===== src/rtl/xcom_pkg.sv =====
// Shared constants, header layout and FSM state type for the XCOM link command responder.
package xcom_pkg;

    localparam logic [3:0] OP_NOP  = 4'h0;
    localparam logic [3:0] OP_PING = 4'hF;

    localparam int unsigned HDR_RESP_BIT = 4;
    localparam logic [1:0]  LEN_32       = 2'b11;

    typedef enum logic {
        IDLE,
        SEND
    } resp_st_t;

    // Response header: [7] start, [6:5] length code, [4] response flag, [3:0] opcode answered.
    function automatic logic [7:0] resp_header(input logic [3:0] op);
        logic [7:0] hdr;
        hdr               = 8'h80;
        hdr[6:5]          = LEN_32;
        hdr[HDR_RESP_BIT] = 1'b1;
        hdr[3:0]          = op;
        return hdr;
    endfunction

endpackage


===== src/rtl/xcom_resp_fifo.sv =====
// Synchronous command FIFO; a push while full is still accepted when a pop happens in the
// same cycle.
module xcom_resp_fifo #(
    parameter int unsigned AW = 2,
    parameter int unsigned W  = 36
) (
    input  logic         clk_i,
    input  logic         rst_i,
    input  logic         push_i,
    input  logic [W-1:0] wdata_i,
    input  logic         pop_i,
    output logic [W-1:0] rdata_o,
    output logic         full_o,
    output logic         empty_o,
    output logic         push_ok_o
);

    localparam int unsigned  Depth    = 1 << AW;
    localparam logic [AW:0]  CntOne   = (AW + 1)'(1);
    localparam logic [AW:0]  CntFull  = (AW + 1)'(Depth);
    localparam logic [AW-1:0] PtrOne  = AW'(1);

    logic [W-1:0]  mem_q [Depth];
    logic [W-1:0]  mem_d [Depth];
    logic [AW-1:0] wptr_q, wptr_d, rptr_q, rptr_d;
    logic [AW:0]   cnt_q, cnt_d;
    logic          do_push, do_pop;

    assign empty_o   = (cnt_q == '0);
    assign full_o    = (cnt_q == CntFull);
    assign do_pop    = pop_i && !empty_o;
    assign do_push   = push_i && (!full_o || do_pop);
    assign push_ok_o = do_push;
    assign rdata_o   = mem_q[rptr_q];

    always_comb begin
        mem_d  = mem_q;
        wptr_d = wptr_q;
        rptr_d = rptr_q;
        cnt_d  = cnt_q;
        if (do_push) begin
            mem_d[wptr_q] = wdata_i;
            wptr_d        = wptr_q + PtrOne;
        end
        if (do_pop) begin
            rptr_d = rptr_q + PtrOne;
        end
        unique case ({do_push, do_pop})
            2'b10:   cnt_d = cnt_q + CntOne;
            2'b01:   cnt_d = cnt_q - CntOne;
            default: cnt_d = cnt_q;
        endcase
    end

    always_ff @(posedge clk_i) begin
        if (rst_i) begin
            wptr_q <= '0;
            rptr_q <= '0;
            cnt_q  <= '0;
        end else begin
            wptr_q <= wptr_d;
            rptr_q <= rptr_d;
            cnt_q  <= cnt_d;
        end
    end

    always_ff @(posedge clk_i) begin
        mem_q <= mem_d;
    end

endmodule


===== src/rtl/xcom_link_resp.sv =====
// XCOM link command responder: buffers received packets, strobes core commands and answers
// PING. Defining XCOM_RESP_ACK_EN makes every core command produce a response as well.
module xcom_link_resp
    import xcom_pkg::*;
#(
    parameter int unsigned FIFO_AW = 2
) (
    input  logic        x_clk_i,
    input  logic        x_rst_i,
    input  logic [3:0]  xcom_id_i,
    input  logic        clr_i,
    input  logic        rx_vld_i,
    input  logic [3:0]  rx_cmd_i,
    input  logic [31:0] rx_data_i,
    output logic        cmd_vld_o,
    output logic [3:0]  cmd_op_o,
    output logic [31:0] cmd_dt_o,
    output logic        tx_vld_o,
    input  logic        tx_rdy_i,
    output logic [7:0]  tx_header_o,
    output logic [31:0] tx_data_o,
    output logic [15:0] rx_cnt_o,
    output logic        ovf_o
);

`ifdef XCOM_RESP_ACK_EN
    localparam bit AckEn = 1'b1;
`else
    localparam bit AckEn = 1'b0;
`endif

    // Input stage register gives the two-cycle rx-to-output latency.
    logic        in_vld_q;
    logic [3:0]  in_cmd_q;
    logic [31:0] in_data_q;

    logic [35:0] head;
    logic [3:0]  head_op;
    logic [31:0] head_dt;
    logic        pop, full, empty, push_ok, is_cmd, need_resp;

    resp_st_t    state_q, state_d;
    logic        cmd_vld_q, cmd_vld_d;
    logic [3:0]  cmd_op_q, cmd_op_d;
    logic [31:0] cmd_dt_q, cmd_dt_d;
    logic [7:0]  tx_hdr_q, tx_hdr_d;
    logic [31:0] tx_data_q, tx_data_d;
    logic [15:0] rx_cnt_q, rx_cnt_d;
    logic        ovf_q, ovf_d;

    xcom_resp_fifo #(
        .AW (FIFO_AW),
        .W  (36)
    ) u_fifo (
        .clk_i     (x_clk_i),
        .rst_i     (x_rst_i),
        .push_i    (in_vld_q),
        .wdata_i   ({in_cmd_q, in_data_q}),
        .pop_i     (pop),
        .rdata_o   (head),
        .full_o    (full),
        .empty_o   (empty),
        .push_ok_o (push_ok)
    );

    assign head_op   = head[35:32];
    assign head_dt   = head[31:0];
    assign is_cmd    = (head_op != OP_NOP) && (head_op != OP_PING);
    assign need_resp = (head_op == OP_PING) || (AckEn && is_cmd);

    always_comb begin
        state_d   = state_q;
        cmd_vld_d = 1'b0;
        cmd_op_d  = cmd_op_q;
        cmd_dt_d  = cmd_dt_q;
        tx_hdr_d  = tx_hdr_q;
        tx_data_d = tx_data_q;
        pop       = 1'b0;

        unique case (state_q)
            IDLE: pop = !empty;
            SEND: begin
                pop = tx_rdy_i && !empty;
                if (tx_rdy_i) begin
                    state_d = IDLE;
                end
            end
            default: state_d = IDLE;
        endcase

        if (pop) begin
            if (is_cmd) begin
                cmd_vld_d = 1'b1;
                cmd_op_d  = head_op;
                cmd_dt_d  = head_dt;
            end
            if (need_resp) begin
                tx_hdr_d  = resp_header(head_op);
                tx_data_d = {xcom_id_i, 4'h0, rx_cnt_q[7:0], head_dt[15:0]};
                state_d   = SEND;
            end
        end

        // A push coinciding with clr_i leaves the counter at one.
        rx_cnt_d = clr_i ? 16'd0 : rx_cnt_q;
        if (push_ok) begin
            rx_cnt_d = rx_cnt_d + 16'd1;
        end
        ovf_d = (ovf_q && !clr_i) || (in_vld_q && !push_ok);
    end

    always_ff @(posedge x_clk_i) begin
        if (x_rst_i) begin
            in_vld_q  <= 1'b0;
            in_cmd_q  <= 4'h0;
            in_data_q <= 32'h0;
            state_q   <= IDLE;
            cmd_vld_q <= 1'b0;
            cmd_op_q  <= 4'h0;
            cmd_dt_q  <= 32'h0;
            tx_hdr_q  <= 8'h0;
            tx_data_q <= 32'h0;
            rx_cnt_q  <= 16'h0;
            ovf_q     <= 1'b0;
        end else begin
            in_vld_q  <= rx_vld_i;
            in_cmd_q  <= rx_cmd_i;
            in_data_q <= rx_data_i;
            state_q   <= state_d;
            cmd_vld_q <= cmd_vld_d;
            cmd_op_q  <= cmd_op_d;
            cmd_dt_q  <= cmd_dt_d;
            tx_hdr_q  <= tx_hdr_d;
            tx_data_q <= tx_data_d;
            rx_cnt_q  <= rx_cnt_d;
            ovf_q     <= ovf_d;
        end
    end

    assign cmd_vld_o   = cmd_vld_q;
    assign cmd_op_o    = cmd_op_q;
    assign cmd_dt_o    = cmd_dt_q;
    assign tx_vld_o    = (state_q == SEND);
    assign tx_header_o = tx_hdr_q;
    assign tx_data_o   = tx_data_q;
    assign rx_cnt_o    = rx_cnt_q;
    assign ovf_o       = ovf_q;

endmodule


===== config.mk =====
export PLATFORM = ihp-sg13g2
export DESIGN_NAME = xcom_link_resp
export DESIGN_NICKNAME = d
export VERILOG_FILES = /design/src/rtl/xcom_pkg.sv /design/src/rtl/xcom_resp_fifo.sv /design/src/rtl/xcom_link_resp.sv
export SDC_FILE = /design/constraint.sdc
export NUM_CORES = 1
export LEC_CHECK = 0
export ABC_AREA = 1
export BUFFER_PORTS_ARGS = -buffer_cell sg13g2_buf_2
export CORE_ASPECT_RATIO = 1.4
export CORE_MARGIN = 30
export CORE_UTILIZATION = 40
export DETAILED_ROUTE_END_ITERATION = 7
export MAX_ROUTING_LAYER = Metal4
export PLACE_DENSITY = 0.7
export SYNTH_ARGS = -nofsm -noshare
export SYNTH_HDL_FRONTEND = slang
export SYNTH_HIERARCHICAL = 1
export SYNTH_SLANG_ARGS = --single-unit

===== constraint.sdc =====
create_clock -name x_clk_i -period 3.2 [get_ports x_clk_i]
set_input_delay 0 -clock x_clk_i [delete_from_list [all_inputs] [get_ports x_clk_i]]
set_output_delay 0 -clock x_clk_i [all_outputs]
set_load 0.1 [all_outputs]

## Yosys cells after proc, flatten, opt, wreduce, memory -nomap -nowiden

Index checks and enable logic that the tools add are counted.

- $add $sub $neg: 5
- Order comparisons: 3
- Eq/ne operators: 5
- Muxes and demuxes: 15
- Bitwise logic cells: 4
- Reductions and logical operators: 19

Operators by type and width:

| kind | count |
|---|---|
| 144-bit bitwise mux | 1 |
| 36-bit 2-to-1 mux | 3 |
| 36-bit binary-select mux with 2-bit select | 1 |
| 36-bit demux with 2-bit select | 1 |
| 16-bit 2-to-1 mux | 2 |
| 16-bit by 1-bit adder with 16-bit output (second input constant) | 1 |
| 1-bit logical AND | 7 |
| 3-bit greater-or-equal comparator (second input constant) | 2 |
| 2-bit inverter with 3-bit output | 2 |
| 3-bit case mux with 2 select lines | 1 |
| 1-bit 2-to-1 mux | 5 |
| 2-bit by 1-bit adder with 2-bit output (second input constant) | 2 |
| 4-bit == test (second input constant) | 1 |
| 1-bit zero test | 4 |
| 4-bit inequality test (second input constant) | 1 |
| 2-bit AND reduction | 2 |
| 4-bit nonzero test | 1 |
| 3-bit by 1-bit adder with 3-bit output (second input constant) | 1 |
| 3-bit == test (second input constant) | 1 |
| 3-bit zero test | 1 |
| 3-bit by 1-bit less-than comparator with 1-bit output (second input constant) | 1 |
| 3-bit by 1-bit subtractor with 3-bit output (second input constant) | 1 |
| 2-bit by 1-bit == test with 1-bit output (second input constant) | 1 |
| 2-bit == test (second input constant) | 1 |
| 5 further kinds | 7 |

- Flip-flop bits (word level): 276
- Input port bits: 45
- Output and inout port bits: 95
- Logic and storage cells: 69

## Depth between registers and ports, before layout

Gate-level depths: netlist (run 1).

- Word-level depth: 10
- Depth in mapped cells: 18
- Mapped depth without buffers: 18

## By module

The synthesis (run 1) kept the hierarchy.

By module, submodules not included:

| module | times used | cells an instance | area an instance (um2) | seq. area each (um2) |
|---|---|---|---|---|
| xcom_resp_fifo | 1 | 762 | 12928.1 | 7397.3 |
| xcom_link_resp | 1 | 511 | 9193.5 | 6123.6 |

## Worst setup path after synthesis (run 1)

Ideal clock, no wire load.

- Kind: flip-flop to flip-flop
- From: register state_q, in the netlist tx_vld_o
- To: register rx_cnt_q[14], in the netlist rx_cnt_o[14]
- Setup time: 122 ps
- Arrival time: 1788 ps
- Required time: 3078 ps
- Slack: 1290 ps
- Stages on the path, launching flop included: 15
- Path buffers: 0
- Period minus slack after synthesis: 1910 ps
- Cells stage by stage: dfrbpq_1 > a21oi_1 > inv_1 > nand3_1 > nand2_2 > inv_4 > nand2_1 > nor2_2 > nand2_2 > nor2b_2 > nand3_1 > nor3_2 > nand4_1 > nor3_1 > nor2_1

- Cells in the longest elaborated chain, start to end: 6

Ends and longest elaborated chain:

| element | line | source |
|---|---|---|
| from (decl) | xcom_link_resp.sv:42 | `resp_st_t state_q, state_d;` |
| from (signal assigned) | xcom_link_resp.sv:129 | `state_q <= state_d;` |
| 1-bit inverter | xcom_link_resp.sv:80 | `unique case (state_q)` |
| 1-bit case mux with 2 select lines * | xcom_link_resp.sv:80 |  |
| net pop | xcom_link_resp.sv:40 | `logic pop, full, empty, push_ok, is_cmd, need_resp;` |
| 1-bit logical AND * | xcom_resp_fifo.sv:31 | `assign do_pop = pop_i && !empty_o;` |
| 1-bit logical OR * | xcom_resp_fifo.sv:32 | `assign do_push = push_i && (!full_o \|\| do_pop);` |
| 1-bit logical AND * | xcom_resp_fifo.sv:32 |  |
| net push_ok | xcom_link_resp.sv:40 |  |
| 16-bit 2-to-1 mux * | xcom_link_resp.sv:106 | `if (push_ok) begin` |
| to (signal assigned) | xcom_link_resp.sv:135 | `rx_cnt_q <= rx_cnt_d;` |
| to (decl) | xcom_link_resp.sv:48 | `logic [15:0] rx_cnt_q, rx_cnt_d;` |

The timed path passes the listed nets; every way through them passes the cells marked *.
A chain may end at the register's enable or synchronous reset.

## Final worst setup path (run 1)

- From: register u_fifo.rptr_q[0]
- To: register cmd_dt_q[10], in the netlist cmd_dt_o[10]

- Cells in the longest elaborated chain, start to end: 7
- Elaborated cells on any way between the ends: 8
- Classes of those cells: eq/ne: 1; mux: 3; bitwise: 1; reduce/logical: 3

Ends and longest elaborated chain:

| element | line | source |
|---|---|---|
| from (decl) | xcom_resp_fifo.sv:25 | `logic [AW-1:0] wptr_q, wptr_d, rptr_q, rptr_d;` |
| from (signal assigned) | xcom_resp_fifo.sv:62 | `rptr_q <= rptr_d;` |
| 2-bit inverter with 3-bit output (implied by the code) * | xcom_resp_fifo.sv:34 | `assign rdata_o = mem_q[rptr_q];` |
| 36-bit binary-select mux with 2-bit select * | xcom_resp_fifo.sv:34 |  |
| 36-bit 2-to-1 mux (implied by the code) * (2 in series) | xcom_resp_fifo.sv:34 |  |
| net head[33] | xcom_link_resp.sv:37 | `logic [35:0] head;` |
| 4-bit inequality test or 4-bit nonzero test (tied branches) | xcom_link_resp.sv:68 | `assign is_cmd = (head_op != OP_NOP) && (head_op != OP_PING);` |
| 1-bit logical AND * | xcom_link_resp.sv:68 |  |
| 2-bit AND reduction (no source line) * | n/a |  |
| to (signal assigned) | xcom_link_resp.sv:132 | `cmd_dt_q <= cmd_dt_d;` |
| to (decl) | xcom_link_resp.sv:45 | `logic [31:0] cmd_dt_q, cmd_dt_d;` |

The timed path passes the listed nets; every way through them passes the cells marked *. The select of a mux whose other input is x is not followed.

==> flow_summary.toml, run 1 <==
[worst_setup_path]
critical-path-max-stage-delay_ps = 300
crit_type = "flip-flop to flip-flop"
worstPathCellList = "inv_1 > buf_1 > nand2_1 > a22oi_1 > inv_1 > nand4_1 > nand2_1 > nor2_1 > buf_1 > buf_1 > buf_1 > o21ai_1 > a21oi_1"
endpoint_kind = "flip-flop"
worstPathRequired_ps = 3370
worst_r2r_startpoint = "u_fifo/rptr_q[0]"
critPathLaunch = "u_fifo/rptr_q[0]"
cp-start-kind = "flip-flop"
crit_path_top_delay_cell = "nor2_1"
crit_path_frequent_cell = "buf_1"
crit_fanout = 8
arrival_ps = 2350

[sta]
setup_viol = 0
fin_worst_skew_ps = 9.57
max_slew_margin_pct = 86.7
hold_viol_final = 0
rsz0062_at_grt = "false"
clock.fmax_mhz = 460
drv_fanout = 0
fin_crit_ps = 2170
setup_tns_ps = 0
drv_slew = 0
worst_pin_slew_ps = 333
fin_crit_sh_pct = 68.0

[global_routing]
metal2_usage_pct = 16.5
antenna_found_initial = 0
gr-max-usage-layer = "Metal2"
grtUsagemetal4_pct = 0.0149
grt_max_degree = 9
grt_pass1_vias = 9855
track_usage_pct = 8.66
grt.overflow.total = 0
use_metal3_pct = 9.33
grt_pass1_wl_um = 65000

[clocking]
cts_tree = "built"
cts_buffers = 44
cts_root_buffer = "buf_8"
clk_pin_slew_worst_paths_ps = 20
cts_resized = 0
cts_sinks = 276
h-tree-depth = 3
clockBufferDepth = 3
clk_latency_ps = 310

[placed_design]
dp_hpwl_um = 32900
port_buffers = 135
routabilityCongestion = 0.660

[route]
drt-initial-drc-count = 404
wire_per_inst_um = 23.1
dr_total_vias = 9331
drt-metal2-wl_um = 23700
postRouteAntennaNets = 0
vias_per_cell = 5.17
wl_metal3_um = 17300
firstDrtPassIters = 5
metal4_length_um = 681
drc = 0
wl_um = 41700

[cells_and_area]
syn_to_final_growth_pct = 25.7
drive_gt1_share_pct = 11.6
antenna_cells = 0
layout.nets = 1847
nFillCells = 3130
post-route-util_pct = 50.8

[floorplanning]
tap-cell-count = 0
die_w_um = 259
die_h_um = 338
rows = 73
initial_core_util_pct = 40.4
io-pin-count = 140
coreArea_um2 = 54700
dieArea_um2 = 87500

[pwr]
pwr-share-comb_pct = 17.9
vdd_drop_max_mv = 14.9
leakage_nw = 1830
p_switching_mw = 2.54
p_sw_share_pct = 24.2
p_seq_share_pct = 53.3
p_clk_share_pct = 28.8
p_int_mw = 7.96
power.density_nw_per_um2 = 378

[yosys]
synth_area_per_cell_um2 = 17.4
netlist_instances = 1272
yosysWarnings = 4
synth_area_um2 = 22100

[hold_path]
hp-class = "input pin to flip-flop"
worstHoldStart = "rx_data_i[23]"

[status]
status = "completed"

[job]
drv_cap = 0
==> metrics by stage <==
step                      hold slack (ps)  std cells  worst slack (ps)  cell area, um^2  power [mW]
after floorplan                      55.9       1549              1290            24100        6.98
after global placement                154       1708              1260            25000        7.42
after detailed placement              154       1708              1090            25000        7.48
after CTS                             185       1806              1050            27800        10.6
after global routing                  172       1806               815            27800        10.9
final                                 215       1806              1030            27800        10.5
==> power by group through the flow <==
| stage | logic, mW | registers (mW) | clock network [mW] |
|---|---|---|---|
| 3_3_place_gp | 1.80 | 5.63 | 0 |
| 6_report | 1.88 | 5.60 | 3.02 |
| 4_1_cts | 1.89 | 5.61 | 3.06 |
| 3_5_place_dp | 1.84 | 5.64 | 0 |
| 5_1_grt | 2.08 | 5.64 | 3.18 |
| 2_1_floorplan | 1.00 | 5.98 | 0 |
==> layout by cell type, fill, tap and decap left out, drive strengths merged <==
cell type,n
nand3,10
a22oi,39
o21ai,213
nor3,15
tiehi,276
nor2b,43
nor2,31
and2,1
tielo,4
and3,2
inv,145
a21oi,151
nand4,3
xor2,2
nor4,1
nand2,246
xnor2,1
dlygate4sd3,48
dfrbpq,276
buf,299
==> worst max-delay path, delay by kind of cell (launching register included) <==
| family | cells | cell delay, ps |
|---|---|---|
| simple gates | 4 | 570 |
| compound gates | 3 | 320 |
| buf+inv | 6 | 950 |
| flops | 1 | 200 |
==> flip-flops by register name, summed over array words and instances (netlist names), 3 cells and up <==
register,count
cmd_op_o,4
in_cmd_q,4
tx_header_o,5
cmd_dt_o,32
u_fifo/cnt_q,3
tx_data_o,28
u_fifo/mem_q,144
in_data_q,32
rx_cnt_o,16
==> cell type report <==
class | count | area [um^2] | area share [%]
tie cells | 280 | 2030 | 7.31
multi-input cells | 758 | 6550 | 23.6
repair buffers | 298 | 2850 | 10.3
clock buffers | 49 | 2030 | 7.29
inverters | 144 | 802 | 2.89
clock inverters | 1 | 10.9 | 0.0392
flip-flops and latches | 276 | 13500 | 48.7
==> final timing paths <==
check | end | slack, ps | cells after the start
worst max register to register | cmd_dt_o[10] | 1030 | 13
worst max-delay path | cmd_dt_o[10] | 1030 | 13
worst min-delay path | in_data_q[23] | 220 | 3
worst min register to register | tx_data_o[6] | 280 | 2
==> timing repair <==
action	CTS	global route
hold endpoints to repair	47	0
setup buffers	0	0
setup endpoints to repair	0	0
hold buffers	48	0
==> routing by layer <==
layer   up-vias  share of wire (%)
Metal5        -                  0
Metal4        0                1.6
Metal3      111                 41
Metal2     4057                 57
Metal1     5163                  -
No activity file was read; power rests on OpenSTA's default activity.
==> inputs of run 2 (changes only) <==
ABC_AREA = 0   (was 1)
PLACE_DENSITY = 0.72   (was 0.7)
clock period = 1.9 ns   (was 3.2 ns; I/O delays follow)
==> run 2 against run 1 <==
Net effect:
- combinational power shrank 54%
- wire length shrank 7.6%
- via count shrank 21%
- final cell count shrank 21%
- count of clock-buffer cells in the layout is the same
- sequential cell count is the same
- non-clock buffer count shrank 34
- sequential power grew 56%
- first-iteration DRC count shrank 48%
- critical path type unchanged
==> flow_summary.toml, run 2 <==
[status]
status = "completed"

[global_routing]
track_usage_pct = 8.02
grt_pass1_vias = 8293
grt.overflow.total = 0
grt_pass1_wl_um = 58900
grt_max_degree = 9
antenna_found_initial = 0

[route]
vias_per_cell = 5.21
postRouteAntennaNets = 0
wire_per_inst_um = 27.2
wl_um = 38500
firstDrtPassIters = 4
drt-initial-drc-count = 209
dr_total_vias = 7382
drc = 0

[sta]
fin_crit_sh_pct = 90.2
worst_pin_slew_ps = 453
fin_worst_skew_ps = 10.0
clock.fmax_mhz = 584
setup_viol = 0
rsz0062_at_grt = "false"
max_slew_margin_pct = 81.9
setup_tns_ps = 0
fin_crit_ps = 1710
drv_slew = 0
drv_fanout = 0
hold_viol_final = 0
hold_slack_ps = 219

[placed_design]
routabilityCongestion = 0.633
port_buffers = 135
dp_cells = 1324
dp_hpwl_um = 29500
dpl_cell_area_um2 = 24800

[pwr]
leakage_nw = 1870
vdd_drop_max_mv = 7.72
power.density_nw_per_um2 = 533

[floorplanning]
rows = 73
io-pin-count = 140
die_w_um = 258
initial_core_util_pct = 40.2
dieArea_um2 = 87000
coreArea_um2 = 54600
die_h_um = 337
tap-cell-count = 0

[worst_setup_path]
ff2ff_path_depth = 10
arrival_ps = 1900
worstPathRequired_ps = 2080
worst_r2r_startpoint = "u_fifo/cnt_q[2]"
ff2ff_setup_slack_ps = 190
crit_fanout = 7
rr_endpoint = "rx_cnt_o[15]"
cp-start-kind = "flip-flop"
crit_type = "flip-flop to flip-flop"
endpoint_kind = "flip-flop"

[hold_path]
min_path_cells = 3
hp-class = "input pin to flip-flop"
worstHoldStart = "rx_data_i[22]"
holdPathEnd = "in_data_q[22]"

[clocking]
cts_buffers = 44
cts_root_buffer = "buf_8"
post-cts-setup-buffers = 0
cts_resized = 0
h-tree-depth = 3
cts_tree = "built"
clk_latency_ps = 310
clockBufferDepth = 3
cts_sinks = 276
clk_pin_slew_worst_paths_ps = 30
holdBufCountCts = 44

[cells_and_area]
regMostFlops = "u_fifo/mem_q"
instances_no_fill = 1418
nFillCells = 2937
largest_reg_flops = 144
syn_to_final_growth_pct = 25.5
stdcell_area_um2 = 27600
ff_latch_area_um2 = 13500
multi_input_area_um2 = 7180
drive_gt1_share_pct = 15.1
layout.nets = 1459
antenna_cells = 0
final_cell_mix = "276 x tiehi, 275 x dfrbpq_1, 146 x mux2_1"
final_common_cell = "tiehi"

[job]
drv_cap = 0

[yosys]
yosysWarnings = 4
synth_area_um2 = 22000
netlist_instances = 898
synth_area_per_cell_um2 = 24.5
[run 2: layout make-up]
type | instances | area share, %
Sequential cell | 276 | 49.1
Multi-Input combinational cell | 533 | 26.1
Timing Repair Buffer | 264 | 9.77
Tie cell | 280 | 7.38
Clock buffer | 49 | 7.36
Inverter | 15 | 0.310
Clock inverter | 1 | 0.0395
[run 2: power by group]
| part | switching (mW) | internal, mW |
|---|---|---|
| Sequential | 0.183 | 8.55 |
| Clock | 1.69 | 3.40 |
| Combinational | 0.391 | 0.472 |
| Total | 2.27 | 12.4 |
[run 2: worst max path at each step]
stage                     from           end  slack, ps
2_1_floorplan         tx_vld_o  rx_cnt_o[12]        120
3_3_place_gp   u_fifo/cnt_q[2]  rx_cnt_o[15]        240
3_5_place_dp   u_fifo/cnt_q[2]  rx_cnt_o[15]        180
4_1_cts        u_fifo/cnt_q[2]  rx_cnt_o[15]        170
5_1_grt        u_fifo/cnt_q[2]  rx_cnt_o[15]         40
6_report       u_fifo/cnt_q[2]  rx_cnt_o[15]        190
[run 2: metrics by stage]
| stage | util [%] | setup slack (ps) | power (mW) |
|---|---|---|---|
| final | 50.5 | 186 | 14.7 |
| after global routing | 50.5 | 43.3 | 15.1 |
| after CTS | 50.5 | 175 | 14.8 |
| after detailed placement | 45.4 | 178 | 9.60 |
| after global placement | 45.4 | 238 | 9.57 |
| after floorplan | - | 123 | 9.41 |
[run 2: worst max-delay path, cell delays in order, from the launching register on]
cell and delay [ps]:
dfrbpq_1 250, nor3_1 90, nor2_1 90, or2_1 100
o21ai_1 80, inv_1 130, and4_1 200, buf_1 140
nand4_1 220, nor3_2 120, mux2_1 180
[run 2: layer usage]
metal,track usage [%],wire (um)
Metal3,9.02,16700
Metal5,-,0
Metal2,14.6,21400
Metal4,0.193,414
==> inputs of run 3 (changes only) <==
CELL_PAD_IN_SITES_DETAIL_PLACEMENT = 0   (was unset)
CELL_PAD_IN_SITES_GLOBAL_PLACEMENT = 1   (was unset)
PLACE_DENSITY = 0.81   (was 0.72)
==> run 3 against run 2 <==
Net effect:
- worst setup slack improved by 5.7 ps
- sequential power barely moved
- die area unchanged
- power grew 0.15%
- utilization up 0.063 points
- critical path depth shrank 5
- critical path type unchanged
- largest cell class unchanged
- largest power group unchanged
- highest routed layer unchanged
==> flow_summary.toml, run 3 (synthesized netlist as in run 2, its figures left out) <==
[status]
status = "completed"

[worst_setup_path]
cp-start-kind = "flip-flop"
ff2ff_setup_slack_ps = 190
worstSetupEndpoint = "tx_data_o[7]"
worst_r2r_startpoint = "u_fifo/rptr_q[0]"
endpoint_kind = "flip-flop"
worstPathRequired_ps = 2080
critPathLaunch = "u_fifo/rptr_q[0]"
rr_endpoint = "tx_data_o[7]"
arrival_ps = 1890
ff2ff_path_depth = 5
crit_type = "flip-flop to flip-flop"
crit_fanout = 8

[pwr]
total_power_mw = 14.7
power.density_nw_per_um2 = 533
leakage_nw = 1870
vdd_drop_max_mv = 6.82

[sta]
fin_worst_skew_ps = 9.53
fin_crit_ps = 1710
drv_fanout = 0
max_slew_margin_pct = 83.0
drv_slew = 0
fin_ws_ps = 192
fin_crit_sh_pct = 89.9
hold_viol_final = 0
worst_pin_slew_ps = 427
setup_viol = 0
setup_tns_ps = 0
clock.fmax_mhz = 586
hold_slack_ps = 218
rsz0062_at_grt = "false"

[route]
drt-initial-drc-count = 275
wl_um = 38900
dr_total_vias = 7549
metal4_length_um = 565
postRouteAntennaNets = 0
wl_metal3_um = 17200
firstDrtPassIters = 4
drc = 0
drt-metal2-wl_um = 21200
wire_per_inst_um = 27.3
vias_per_cell = 5.30

[global_routing]
grt_pass1_vias = 8398
antenna_found_initial = 0
grt.overflow.total = 0
grt_pass1_wl_um = 59200
grt_max_degree = 9
track_usage_pct = 8.11

[cells_and_area]
nFillCells = 2935
final_cell_mix = "276 x tiehi, 275 x dfrbpq_1, 150 x buf_2"
multi_input_area_um2 = 7180
regMostFlops = "u_fifo/mem_q"
drive_gt1_share_pct = 15.3
final_common_cell = "tiehi"
layout.nets = 1466
largest_reg_flops = 144
syn_to_final_growth_pct = 25.6
stdcell_area_um2 = 27600
antenna_cells = 0
instances_no_fill = 1425
post-route-util_pct = 50.6
ff_latch_area_um2 = 13500

[clocking]
cts_tree = "built"
clockBufferDepth = 3
post-cts-setup-buffers = 0
clk_pin_slew_worst_paths_ps = 30
cts_buffers = 44
cts_sinks = 276
h-tree-depth = 3
cts_resized = 0
clk_latency_ps = 310
cts_root_buffer = "buf_8"

[floorplanning]
dieArea_um2 = 87000
io-pin-count = 140
rows = 73
die_w_um = 258
tap-cell-count = 0
die_h_um = 337
initial_core_util_pct = 40.2
coreArea_um2 = 54600

[job]
drv_cap = 0

[placed_design]
dp_hpwl_um = 29800
pre_cts_ws_ps = 158
port_buffers = 135
routabilityCongestion = 0.642
dp_cells = 1331
dpl_cell_area_um2 = 24800

[hold_path]
hp-class = "input pin to flip-flop"
worstHoldStart = "rx_data_i[25]"
[run 3: changes by cell type in the layout (fill, tap and decap cells not counted), sizes merged]
cell / previous run / this run
buf: 269 / 276
[run 3: layout make-up]
| class | count | area share [%] |
|---|---|---|
| Inverter | 15 | 0.309 |
| Sequential cell | 276 | 49.0 |
| Clock inverter | 1 | 0.0395 |
| Timing Repair Buffer | 271 | 9.88 |
| Tie cell | 280 | 7.37 |
| Clock buffer | 49 | 7.35 |
| Multi-Input combinational cell | 533 | 26.0 |
[run 3: layer usage]
layer   track usage, %  vias to the layer above  part of all wire (%)
Metal1               -                     4133                     -
Metal2            14.7                     3373                    54
Metal3            9.29                       43                    44
Metal4               0                        0                   1.5
Metal5               -                        -                     0
[run 3: worst min-delay path by stage]
| stage | end | cells after the start | slack [ps] |
|---|---|---|---|
| 5_1_grt | in_data_q[16] | 3 | 180 |
| 3_3_place_gp | in_data_q[24] | 2 | 150 |
| 6_report | in_data_q[25] | 3 | 220 |
| 4_1_cts | in_data_q[28] | 3 | 180 |
| 2_1_floorplan | in_cmd_q[0] | 1 | 90 |
| 3_5_place_dp | in_data_q[25] | 2 | 150 |
[run 3: critical path: stages (launching register included)]
cell and delay, ps:
dfrbpq_1 340, buf_1 350, buf_1 420, mux4_1 360, nand2_1 50, a21oi_1 50
[run 3: power breakdown]
group / switching, mW / internal [mW] / total, mW
Sequential: 0.189 / 8.55 / 8.74
Combinational: 0.390 / 0.475 / 0.866
Clock: 1.71 / 3.40 / 5.11
[run 3: what timing repair did]
| item | 4_1_cts | 5_1_grt |
|---|---|---|
| hold endpoints to repair | 47 | 0 |
| setup endpoints to repair | 0 | 0 |
| hold buffers | 44 | 0 |
